### config.mk
export PLATFORM = ihp-sg13g2
export DESIGN_NAME = hazard_ctrl
export DESIGN_NICKNAME = d
export VERILOG_FILES = /design/src/rtl/hazard_ctrl.sv
export SDC_FILE = /design/constraint.sdc
export NUM_CORES = 1
export LEC_CHECK = 0
export BUFFER_PORTS_ARGS = -buffer_cell sg13g2_buf_2
export CAP_MARGIN = 20
export CELL_PAD_IN_SITES_DETAIL_PLACEMENT = 1
export CELL_PAD_IN_SITES_GLOBAL_PLACEMENT = 1
export CORE_ASPECT_RATIO = 1.2
export CORE_MARGIN = 20
export CORE_UTILIZATION = 35
export DETAILED_ROUTE_END_ITERATION = 7
export PLACE_DENSITY = 0.83
export RECOVER_POWER = 100
export SYNTH_ARGS = -nofsm -noshare
export SYNTH_HDL_FRONTEND = slang
export SYNTH_SLANG_ARGS = --single-unit
### constraint.sdc
create_clock -name clk -period 1.65 [get_ports clk]
set_input_delay 0.33 -clock clk [delete_from_list [all_inputs] [get_ports clk]]
set_output_delay 0.33 -clock clk [all_outputs]
set_load 0.05 [all_outputs]
### src/rtl/hazard_ctrl.sv
// ---------------------------------------------------------------------------
// hazard_ctrl
//   Stall / flush / bubble control for the FD, DX and XM pipeline registers
//   and the PC. Handles load-use hazards (DX load feeding an FD source),
//   taken-branch redirects from execute and data-memory wait. A small FSM
//   sequences the multi-cycle events; two saturating counters report
//   stall and flush activity.
//
//   All control outputs are combinational from the current state and
//   inputs and take effect at the next clk edge.
//
// Ports
//   clk, reset            core clock, synchronous active-high reset
//   fd_rs_addr_i          rs address of the FD instruction
//   fd_rd_addr_i          rd address of the FD instruction
//   fd_reads_rs_i         FD instruction reads rs
//   fd_reads_rd_i         FD instruction reads rd as a source
//   dx_rd_addr_i          destination address of the DX instruction
//   dx_is_load_op_i       DX instruction is a load
//   x_branch_taken_i      execute resolved a taken branch/jump
//   mem_busy_i            data memory not ready, M stage holds
//   stall_pc_o..stall_xm_o  hold PC / FD / DX / XM
//   bubble_dx_o           load kNOP into DX (load-use bubble)
//   flush_fd_o/flush_dx_o load kNOP into FD / DX
//   mem_timeout_o         sticky: memory wait exceeded MEM_TIMEOUT cycles
//   stall_cnt_o           cycles with stall_pc_o=1, saturating
//   flush_cnt_o           cycles with flush_fd_o=1 outside reset, saturating
//   fsm_state             current FSM state (debug)
//
// Handshake: there is no valid/ready pair; every output is level-valid in
// every cycle and is consumed by the pipeline registers at the next edge.
// ---------------------------------------------------------------------------
module hazard_ctrl #(
   parameter int REG_W       = 5,
   parameter int MEM_TIMEOUT = 16,
   parameter int CNT_W       = 32
) (
   input  logic             clk,
   input  logic             reset,
   input  logic [REG_W-1:0] fd_rs_addr_i,
   input  logic [REG_W-1:0] fd_rd_addr_i,
   input  logic             fd_reads_rs_i,
   input  logic             fd_reads_rd_i,
   input  logic [REG_W-1:0] dx_rd_addr_i,
   input  logic             dx_is_load_op_i,
   input  logic             x_branch_taken_i,
   input  logic             mem_busy_i,
   output logic             stall_pc_o,
   output logic             stall_fd_o,
   output logic             stall_dx_o,
   output logic             stall_xm_o,
   output logic             bubble_dx_o,
   output logic             flush_fd_o,
   output logic             flush_dx_o,
   output logic             mem_timeout_o,
   output logic [CNT_W-1:0] stall_cnt_o,
   output logic [CNT_W-1:0] flush_cnt_o,
   output logic [1:0]       fsm_state
);

   localparam logic [1:0] RUN       = 2'd0;
   localparam logic [1:0] LU_BUBBLE = 2'd1;
   localparam logic [1:0] MEM_WAIT  = 2'd2;
   localparam logic [1:0] REDIRECT  = 2'd3;

   localparam int WAIT_W = (MEM_TIMEOUT > 2) ? $clog2(MEM_TIMEOUT) : 1;
   localparam logic [WAIT_W-1:0] WAIT_LAST = WAIT_W'(MEM_TIMEOUT - 1);

   logic [1:0]        state;
   logic [1:0]        state_next;
   logic [WAIT_W-1:0] wait_cnt;
   logic              lu_hit;

   // Address 0 is treated like any other register.
   assign lu_hit = dx_is_load_op_i &
                   ((fd_reads_rs_i & (fd_rs_addr_i == dx_rd_addr_i)) |
                    (fd_reads_rd_i & (fd_rd_addr_i == dx_rd_addr_i)));

   assign fsm_state = state;

   // Priority: reset > mem_busy > branch > load-use.
   // REDIRECT ignores branch and lu_hit because DX already holds kNOP;
   // LU_BUBBLE masks lu_hit so the bubble lasts exactly one cycle.
   always_comb begin
      stall_pc_o  = 1'b0;
      stall_fd_o  = 1'b0;
      stall_dx_o  = 1'b0;
      stall_xm_o  = 1'b0;
      bubble_dx_o = 1'b0;
      flush_fd_o  = 1'b0;
      flush_dx_o  = 1'b0;
      state_next  = RUN;
      if (reset) begin
         // Fill FD and DX with kNOP while reset is held.
         flush_fd_o = 1'b1;
         flush_dx_o = 1'b1;
      end else if (mem_busy_i) begin
         stall_pc_o = 1'b1;
         stall_fd_o = 1'b1;
         stall_dx_o = 1'b1;
         stall_xm_o = 1'b1;
         state_next = MEM_WAIT;
      end else if ((state != REDIRECT) && x_branch_taken_i) begin
         flush_fd_o = 1'b1;
         flush_dx_o = 1'b1;
         state_next = REDIRECT;
      end else if ((state != REDIRECT) && (state != LU_BUBBLE) && lu_hit) begin
         stall_pc_o  = 1'b1;
         stall_fd_o  = 1'b1;
         bubble_dx_o = 1'b1;
         state_next  = LU_BUBBLE;
      end
   end

   always_ff @(posedge clk) begin
      if (reset) begin
         state         <= RUN;
         wait_cnt      <= '0;
         mem_timeout_o <= 1'b0;
         stall_cnt_o   <= '0;
         flush_cnt_o   <= '0;
      end else begin
         state <= state_next;

         // wait_cnt counts consecutive busy cycles; it parks at WAIT_LAST
         // once the timeout fires so it cannot wrap during a long wait.
         if (mem_busy_i) begin
            if (wait_cnt == WAIT_LAST) begin
               mem_timeout_o <= 1'b1;
            end else begin
               wait_cnt <= wait_cnt + WAIT_W'(1);
            end
         end else begin
            wait_cnt <= '0;
         end

         if (stall_pc_o && (stall_cnt_o != {CNT_W{1'b1}})) begin
            stall_cnt_o <= stall_cnt_o + CNT_W'(1);
         end
         if (flush_fd_o && (flush_cnt_o != {CNT_W{1'b1}})) begin
            flush_cnt_o <= flush_cnt_o + CNT_W'(1);
         end
      end
   end

endmodule

==> results of run 1 <==
-- cells in the final DEF (no fill, tap or decap), types with 2 or more instances in the layout --
| cell | instances |
|---|---|
| buf_1 | 94 |
| a221oi_1 | 4 |
| or2_1 | 3 |
| tiehi | 71 |
| nand3_1 | 25 |
| buf_8 | 3 |
| a21oi_1 | 19 |
| nor2b_1 | 7 |
| a21o_1 | 5 |
| dfrbpq_2 | 2 |
| xnor2_1 | 31 |
| dfrbpq_1 | 69 |
| nand4_1 | 25 |
| nand2_1 | 22 |
| buf_4 | 4 |
| buf_16 | 16 |
| xor2_1 | 23 |
| nor2_1 | 59 |
| mux2_1 | 5 |
| nor3_1 | 23 |
| nor3_2 | 2 |
| or4_1 | 3 |
| buf_2 | 49 |
| and4_1 | 12 |
| nor4_1 | 6 |
| and2_1 | 9 |
| inv_1 | 24 |
| nor4_2 | 8 |
| and3_1 | 4 |
| nand3b_1 | 3 |
| inv_2 | 2 |
-- metal layers --
layer,track usage [%],vias up,share of wire (%)
Metal1,-,1869,-
Metal2,18.5,1615,58
Metal3,9.82,45,40
Metal4,0,0,1.7
Metal5,0,-,0
-- logic make-up after synthesis --
| logic type | count (synthesis) | synth area share [%] |
|---|---|---|
| XOR/XNOR | 54 | 11.1 |
| flip-flops | 71 | 49.1 |
| other | 1 | 0.102 |
| AND/OR/NAND/NOR | 214 | 29.2 |
| AO/OA/AOI/OAI | 30 | 4.43 |
| buffers and inverters | 46 | 4.79 |
| multiplexers | 5 | 1.28 |
-- where the power goes --
group	internal, mW	switching (mW)
sequential	2.35	0.00953
clock	1.47	0.616
combinational	0.0555	0.123
-- sequential cells by signal, summed over array words and instances (netlist names) --
register	count
stall_cnt_o	32
wait_cnt	4
flush_cnt_o	32
mem_timeout_o	1
fsm_state	2
-- worst paths after layout --
check                                   start               to  slack (ns)  cells past startpoint
worst max-delay path             fsm_state[0]       stall_pc_o        0.09                      6
worst min-delay path               mem_busy_i     fsm_state[0]        0.21                      2
worst max register to register   fsm_state[0]  stall_cnt_o[29]        0.10                      9
worst min register to register  mem_timeout_o    mem_timeout_o        0.28                      2
-- stage by stage --
stage | cell area (µm²) | hold slack, ns | total power [mW] | setup TNS (ns)
floorplan | 7600 | 0.270 | 2.49 | -0.00500
global placement | 8600 | 0.278 | 2.55 | 0
detailed placement | 8600 | 0.280 | 2.56 | -0.204
CTS | 9390 | 0.197 | 4.67 | 0
global route | 9410 | 0.199 | 4.75 | -0.00862
finish | 9410 | 0.207 | 4.62 | 0
-- timing repair --
action | in CTS | in global routing
hold endpoints to repair | 0 | 0
endpoints found under the setup margin | 0 | 32
setup buffers | 0 | 9
resized for setup | 0 | 2
-- critical path, delay by kind of cell, from the launching register on --
kind / cells / cell delay [ns]
and+or+nand+nor: 2 / 0.31
buffers and inverters: 3 / 0.29
DFF: 1 / 0.19
AOI/OAI and AO/OA: 1 / 0.15
-- cell type report --
type | instances | area (µm²) | area share [%]
Timing Repair Buffer | 149 | 1230 | 13.1
Tie cell | 71 | 515 | 5.48
Sequential cell | 71 | 3480 | 37.0
Clock buffer | 17 | 749 | 7.96
Inverter | 18 | 107 | 1.14
Clock inverter | 9 | 49.0 | 0.521
Multi-Input combinational cell | 303 | 3280 | 34.8
==> results.md, run 1 <==
- Status: finished, violations left
- Max Freq: 641 MHz
- # hold bufs at CTS: 0
- Routed wl Metal4: 280 µm
- Top-count cell post-synth: dfrbpq_1
- 1st-pass router iterations: 4
- DRT Metal2 WL: 9680 µm
- Synth cell count leaders: 71 x dfrbpq_1, 59 x nor2_1, 31 x xnor2_1
- Top FF cell, synth: dfrbpq_1
- Max-cap violations: 0
- Largest net degree at the start of global routing: 17
- Initial DRC Count: 161
- Worst Tran Pin Value: 0.255 ns
- Pins Over Slew Limit: 0
- Final ANT Viol Nets: 0
- First-pass GRT wire length: 25500 µm
- Core area: 19600 µm²
- Num rows: 40
- Routability Congestion: 0.518
- Failing checks: max-fanout violations
- Diodes inserted: 0
- Fin util: 48.0%
- DR WL Metal3: 6610 µm
- Port Buffers: 95
- Final #Nets: 653
- Initial Util: 36.1%
- Setup Crit Path Kind: flip-flop to output port
- Max VDD drop: 5.21 mV
- Setup slack at placement: -0.0573 ns
- CP cell instances: or2_1 -> nor4_2 -> a221oi_1 -> buf_8 -> inv_4 -> buf_2
- Unique masters post-synth: 34
- Post-route DRC: 0
- Fillers: 1387
- Post-Route Skew: 0.00339 ns
- Req. time, crit path: 1.32 ns
- Dpl cells: 603
- Full die area: 33300 µm²
- CP max FO: 4
- Yosys top cell area share: 49.1%
- Register bit total from synthesis: 71
- Setup violators final: 0
- Critical path's slowest cell: dfrbpq_1
- Final period util: 94.5%
- Antenna violations before repair: 0
- Part of the Yosys area used for sequential elements: 49.1%
- Worst skew pair latency: 0.30 ns
- Endpoints failing hold: 0
- Gate Count Post-Synth: 421
- Netlist Area Pre-Place: 7080 µm²
- GRT overflow: 0
- Mean Syn Cell Area: 16.8 µm²
- Leakage: 620 nW
- Hpwl dp: 13200 µm
- CP peak stage delay: 0.19 ns
- CP Launch Type: flip-flop
- CTS Root Cell: buf_8
- Kind of end point of the critical path: output port
- Die X: 170 µm
- Crit path DAT: 1.23 ns
- Die height: 196 µm
- Tapcells: 0
- Final wirelength: 16600 µm
- P per Cell Area: 491 nW/µm²
- Clock Tree Buf Depth: 2
- Clock sinks: 71
- Synth area leader: dfrbpq_1
- CTS clock-pin slew for the worst setup and hold paths: 0.03 ns
- Slew HR: 89.8%
- CTS tree: done
- CTS H-tree depth: 4
- Worst setup margin: 0.0907 ns
- Main area contributors after synthesis: dfrbpq_1 49%, xnor2_1 6.4%, nor2_1 6.0%
- Worst Hold Class: input pin to flip-flop
- Cell Count, Final, Fillers Out: 638
- Gr usage total: 6.85%
- Fin crit period: 1.56 ns
- WL/cell: 26.0 µm
- Max-fanout violation count: 1
- Vias in the first global route: 3697
- Share of cells above drive strength 1: 14.1%
- RSZ-0062 raised after global routing: yes
- Via count: 3529
- I/O Pins: 96
- Vias/cell: 5.53
- Cts bufs inserted: 17
- Yosys warns: 1
- Area delta synth->final: 32.9%
Power figures use the tool's default switching activity.
==> inputs of run 2 (changes only) <==
--- a/config.mk
+++ b/config.mk
@@ -11,9 +11,9 @@
 export CELL_PAD_IN_SITES_GLOBAL_PLACEMENT = 1
 export CORE_ASPECT_RATIO = 1.2
 export CORE_MARGIN = 20
-export CORE_UTILIZATION = 35
+export CORE_UTILIZATION = 39
 export DETAILED_ROUTE_END_ITERATION = 7
-export PLACE_DENSITY = 0.83
+export PLACE_DENSITY = 0.89
 export RECOVER_POWER = 100
 export SYNTH_ARGS = -nofsm -noshare
 export SYNTH_HDL_FRONTEND = slang
==> results.md, run 2 (synthesis gave the netlist of run 1 again) <==
- CTS clock-pin slew for the worst setup and hold paths: 0.03 ns
- Cell Count, Final, Fillers Out: 637
- Clock power frac: 45.7%
- Num rows: 38
- Fin crit period: 1.56 ns
- Internal power: 3.92 mW
- Via count: 3523
- Area delta synth->final: 35.1%
- Port Buffers: 95
- Setup Crit Path Kind: flip-flop to output port
- Antenna violations before repair: 0
- Post-route DRC: 0
- Worst Hold Class: input pin to flip-flop
- Worst Setup SP: fsm_state[0]
- DRT Metal2 WL: 9870 µm
- I/O Pins: 96
- Setup slack at placement: 0.0248 ns
- Sequential share of power: 50.3%
- Final period util: 94.3%
- Net Switching: 773 µW
- Dpl cells: 594
- Failing checks: max-fanout violations
- First-pass GRT wire length: 25600 µm
- Clock sinks: 71
- # hold bufs at CTS: 0
- Vias/cell: 5.53
- Status: finished, violations left
- Commonest non-fill, non-tap cell in the layout: buf_2
- 1st-pass router iterations: 4
- Max-cap violations: 0
- Comb pwr share: 4.0%
- Final ANT Viol Nets: 0
- WL/cell: 26.3 µm
- CTS H-tree depth: 4
- Final #Nets: 646
- CP max FO: 5
- Die height: 188 µm
- Crit path DAT: 1.23 ns
- CTS tree: done
- CTS Root Cell: buf_8
- Setup violators final: 0
- Die X: 163 µm
- Kind of end point of the critical path: output port
- Clock Tree Buf Depth: 2
- Leakage: 484 nW
- Worst skew pair latency: 0.30 ns
- GRT overflow: 0
- Slew HR: 89.1%
- Most frequent cells in the layout: 98 x buf_2, 71 x tiehi, 68 x dfrbpq_1
- Worst Tran Pin Value: 0.275 ns
- Gr usage total: 7.44%
- Metal2 GRT Util: 20.3%
- Initial DRC Count: 180
- Metal3 Track Usage GR: 10.4%
- Busiest grt layer: Metal2
- Endpoints failing hold: 0
- GRT Metal4 Usage: 0.102%
- Routed wl Metal4: 271 µm
- Post-Route Skew: 0.00916 ns
- R2r startpoint: flush_cnt_o[19]
- Largest net degree at the start of global routing: 17
- Hold Path Origin: mem_busy_i
- Switch share: 16.5%
- Diodes inserted: 0
- Vias in the first global route: 3676
- Pins Over Slew Limit: 0
- Max Freq: 642 MHz
- Fin util: 54.4%
- Hpwl dp: 12900 µm
- RSZ-0062 raised after global routing: yes
- Routability Congestion: 0.530
- Tapcells: 0
- Req. time, crit path: 1.32 ns
- Cts bufs inserted: 17
- Largest regs: flush_cnt_o x32, stall_cnt_o x32, wait_cnt x4
- Final wirelength: 16700 µm
- Hold slack: 0.197 ns
- DR WL Metal3: 6600 µm
- Core area: 17600 µm²
- Max VDD drop: 5.95 mV
- Full die area: 30600 µm²
- Worst setup margin: 0.0933 ns
- P per Cell Area: 491 nW/µm²
- CP Launch Type: flip-flop
- Initial Util: 40.3%
- Max-fanout violation count: 1
- Share of cells above drive strength 1: 22.9%
## run 2: changes by cell type in the layout (fill, tap and decap cells not counted)
cell      before  now
and4_1        12   11
and4_2         1    2
buf_1         94   39
buf_2         49   98
buf_8          3    8
dfrbpq_1      69   68
dfrbpq_2       2    3
nor2_1        59   58
nor2_2         0    1
nor4_1         6    7
nor4_2         8    7
## run 2: worst max-delay path, cell delays in order, from the launching register on
cell and delay, ns:
dfrbpq_2 0.19, or2_1 0.14, nor4_2 0.16, a221oi_1 0.13, buf_8 0.11, buf_8 0.08, inv_4 0.03, buf_8 0.08
## run 2: final timing paths
kind | cells past startpoint | slack (ns) | to
max | 7 | 0.09 | stall_fd_o
min | 2 | 0.20 | fsm_state[0]
max reg2reg | 8 | 0.11 | flush_cnt_o[11]
min reg2reg | 2 | 0.28 | mem_timeout_o
## run 2: stage by stage
step / instance area (µm²) / power (mW) / TNS [ns]
floorplan: 7600 / 2.49 / -0.00500
global placement: 8560 / 2.55 / 0
detailed placement: 8560 / 2.56 / 0
CTS: 9430 / 4.71 / 0
global route: 9570 / 4.83 / -0.0542
finish: 9570 / 4.70 / 0
## run 2: cell type report
type / count / area, µm²
clock buffer: 23 / 793
clock inverter: 9 / 49.0
fill: 1233 / 8010
inverter: 18 / 107
multi-input combinational: 303 / 3270
sequential: 71 / 3480
tie: 71 / 515
timing repair buffer: 142 / 1350
## run 2: per-layer routing
metal / part of all wire, % / vias up
Metal2: 59 / 1602
Metal5: 0 / -
Metal1: - / 1866
Metal3: 39 / 55
Metal4: 1.6 / 0
## run 2: power groups by stage
stage	Combinational (mW)	Clock (mW)	Sequential, mW
global route	0.204	2.27	2.36
global placement	0.172	0	2.38
finish	0.188	2.15	2.36
detailed placement	0.176	0	2.38
floorplan	0.0918	0	2.40
CTS	0.180	2.17	2.36
## run 2: what timing repair did
| action | in CTS | in global routing |
|---|---|---|
| pin swaps | 4 | 10 |
| gates resized for setup | 3 | 11 |
| setup buffers | 3 | 8 |
| gates cloned | 0 | 0 |
| setup endpoints to repair | 2 | 20 |
==> inputs of run 3 (changes only) <==
--- a/config.mk
+++ b/config.mk
@@ -11,9 +11,10 @@
 export CELL_PAD_IN_SITES_GLOBAL_PLACEMENT = 1
 export CORE_ASPECT_RATIO = 1.2
 export CORE_MARGIN = 20
-export CORE_UTILIZATION = 39
+export CORE_UTILIZATION = 44
 export DETAILED_ROUTE_END_ITERATION = 7
-export PLACE_DENSITY = 0.89
+export GPL_ROUTABILITY_DRIVEN = 0
+export PLACE_DENSITY = 0.95
 export RECOVER_POWER = 100
 export SYNTH_ARGS = -nofsm -noshare
 export SYNTH_HDL_FRONTEND = slang
==> constraint.sdc (replaced) <==
create_clock -name clk -period 1.6 [get_ports clk]
set_input_delay 0.32 -clock clk [delete_from_list [all_inputs] [get_ports clk]]
set_output_delay 0.32 -clock clk [all_outputs]
set_load 0.05 [all_outputs]
==> results.md, run 3 (synthesis gave the netlist of run 1 again) <==
- Status: finished, violations left
- Failing checks: max-fanout violations, negative setup slack
- Net Switching: 675 µW
- Sequential share of power: 61.1%
- Max VDD drop: 6.35 mV
- Final wirelength: 17800 µm
- CTS H-tree depth: 4
- Most common cell on crit path: buf_1
- Max Freq: 589 MHz
- Die X: 156 µm
- Worst Tran Pin Value: 0.329 ns
- Clock sinks: 71
- WL/cell: 27.1 µm
- Core area: 15700 µm²
- Initial Util: 45.2%
- Clock Tree Buf Depth: 2
- CP peak stage delay: 0.21 ns
- GRT overflow: 0
- Switch share: 17.0%
- CTS Root Cell: buf_4
- Setup Crit Path Kind: flip-flop to output port
- Final ANT Viol Nets: 0
- Post-Route Skew: 0.00437 ns
- Via count: 3698
- Worst skew pair latency: 0.34 ns
- First-pass GRT wire length: 26400 µm
- Area delta synth->final: 31.5%
- Max-fanout violation count: 1
- P per Cell Area: 427 nW/µm²
- Share of cells above drive strength 1: 13.1%
- Post-route cell area: 9320 µm²
- Gr usage total: 8.62%
- Vias/cell: 5.63
- Setup violators final: 10
- Cts bufs inserted: 17
- CP max FO: 2
- Commonest non-fill, non-tap cell in the layout: buf_1
- Port Buffers: 95
- CTS clock-pin slew for the worst setup and hold paths: 0.03 ns
- Leakage: 365 nW
- Vias in the first global route: 3820
- RSZ-0062 raised after global routing: yes
- Dpl cells: 600
- Max-cap violations: 0
- Internal power: 3.30 mW
- Num rows: 36
- Req. time, crit path: 1.28 ns
- CP top delay family: simple AND/OR/NAND/NOR gates
- Tapcells: 0
- Worst setup margin: -0.0967 ns
- Critical path's slowest cell: nor4_2
- Setup slack at placement: -0.104 ns
- Buf/Inv on CP: 3
- CP Launch Type: flip-flop
- Clock power frac: 33.8%
- Full die area: 27900 µm²
- Worst Hold Class: input pin to flip-flop
- Post-route DRC: 0
- Initial DRC Count: 200
- CP cell instances: or2_1 -> nor4_2 -> buf_1 -> a22oi_1 -> buf_1 -> nor2_2 -> buf_8
- Final period util: 106%
- Comb pwr share: 5.1%
- 1st-pass router iterations: 4
- CTS tree: done
- Post-layout total power: 3.97 mW
- Most frequent cells in the layout: 132 x buf_1, 71 x tiehi, 66 x dfrbpq_1
- Antenna violations before repair: 0
- Largest regs: flush_cnt_o x32, stall_cnt_o x32, wait_cnt x4
- Largest net degree at the start of global routing: 17
- Endpoints failing hold: 0
- Hpwl dp: 13300 µm
- Cell Area, Placed: 8560 µm²
- Die height: 179 µm
- Pins Over Slew Limit: 0
- Final #Nets: 666
- Fin crit period: 1.70 ns
- Cell Count, Final, Fillers Out: 657
- I/O Pins: 96
- Diodes inserted: 0
- Slew HR: 86.9%
- Kind of end point of the critical path: output port
- Crit path DAT: 1.38 ns
- # hold bufs at CTS: 0
run 3: cell types whose count changed in the layout (fill, tap and decap cells not counted), sizes merged:
cell,before,now
buf,165,185
run 3: power groups by stage:
stage               clock [mW]  combinational, mW  sequential (mW)
global route              1.46              0.221             2.43
detailed placement           0              0.180             2.46
CTS                       1.37              0.186             2.43
finish                    1.34              0.203             2.43
floorplan                    0             0.0947             2.48
global placement             0              0.175             2.46
run 3: stage by stage:
step                      utilization [%]  hold WS (ns)  setup TNS, ns
after floorplan                         -         0.270        -0.0350
after global placement               54.6         0.273         -0.543
after detailed placement             54.6         0.293          -1.01
after CTS                            58.7         0.148        -0.0158
after global routing                 59.4         0.141          -2.17
final                                59.4         0.171         -0.507
run 3: cell type report:
cell class / instances / area [µm²]
inverters: 18 / 105
repair buffers: 162 / 1350
clock inverters: 9 / 49.0
multi-input cells: 303 / 3370
flip-flops and latches: 71 / 3490
fillers: 1100 / 6360
tie cells: 71 / 515
clock buffers: 23 / 435
run 3: worst paths after layout:
kind / to / slack, ns / from / depth (start not counted)
worst min-delay path: fsm_state[0] / 0.17 / mem_busy_i / 2
worst min register to register: mem_timeout_o / 0.30 / mem_timeout_o / 2
worst max-delay path: bubble_dx_o / -0.1 / fsm_state[0] / 7
worst max register to register: fsm_state[0] / -0.06 / fsm_state[0] / 15
run 3: layer usage:
metal | vias up | global-route usage [%] | wire [µm]
Metal1 | 1903 | - | -
Metal2 | 1742 | 24.5 | 10500
Metal3 | 53 | 11.6 | 6920
Metal4 | 0 | 0.0839 | 320
Metal5 | - | 0 | 0
run 3: timing repair:
action                                  CTS  global route
pin swaps                                 5            20
endpoints found under the setup margin    3            47
gates resized for setup                   7            31
setup buffers                            17            12
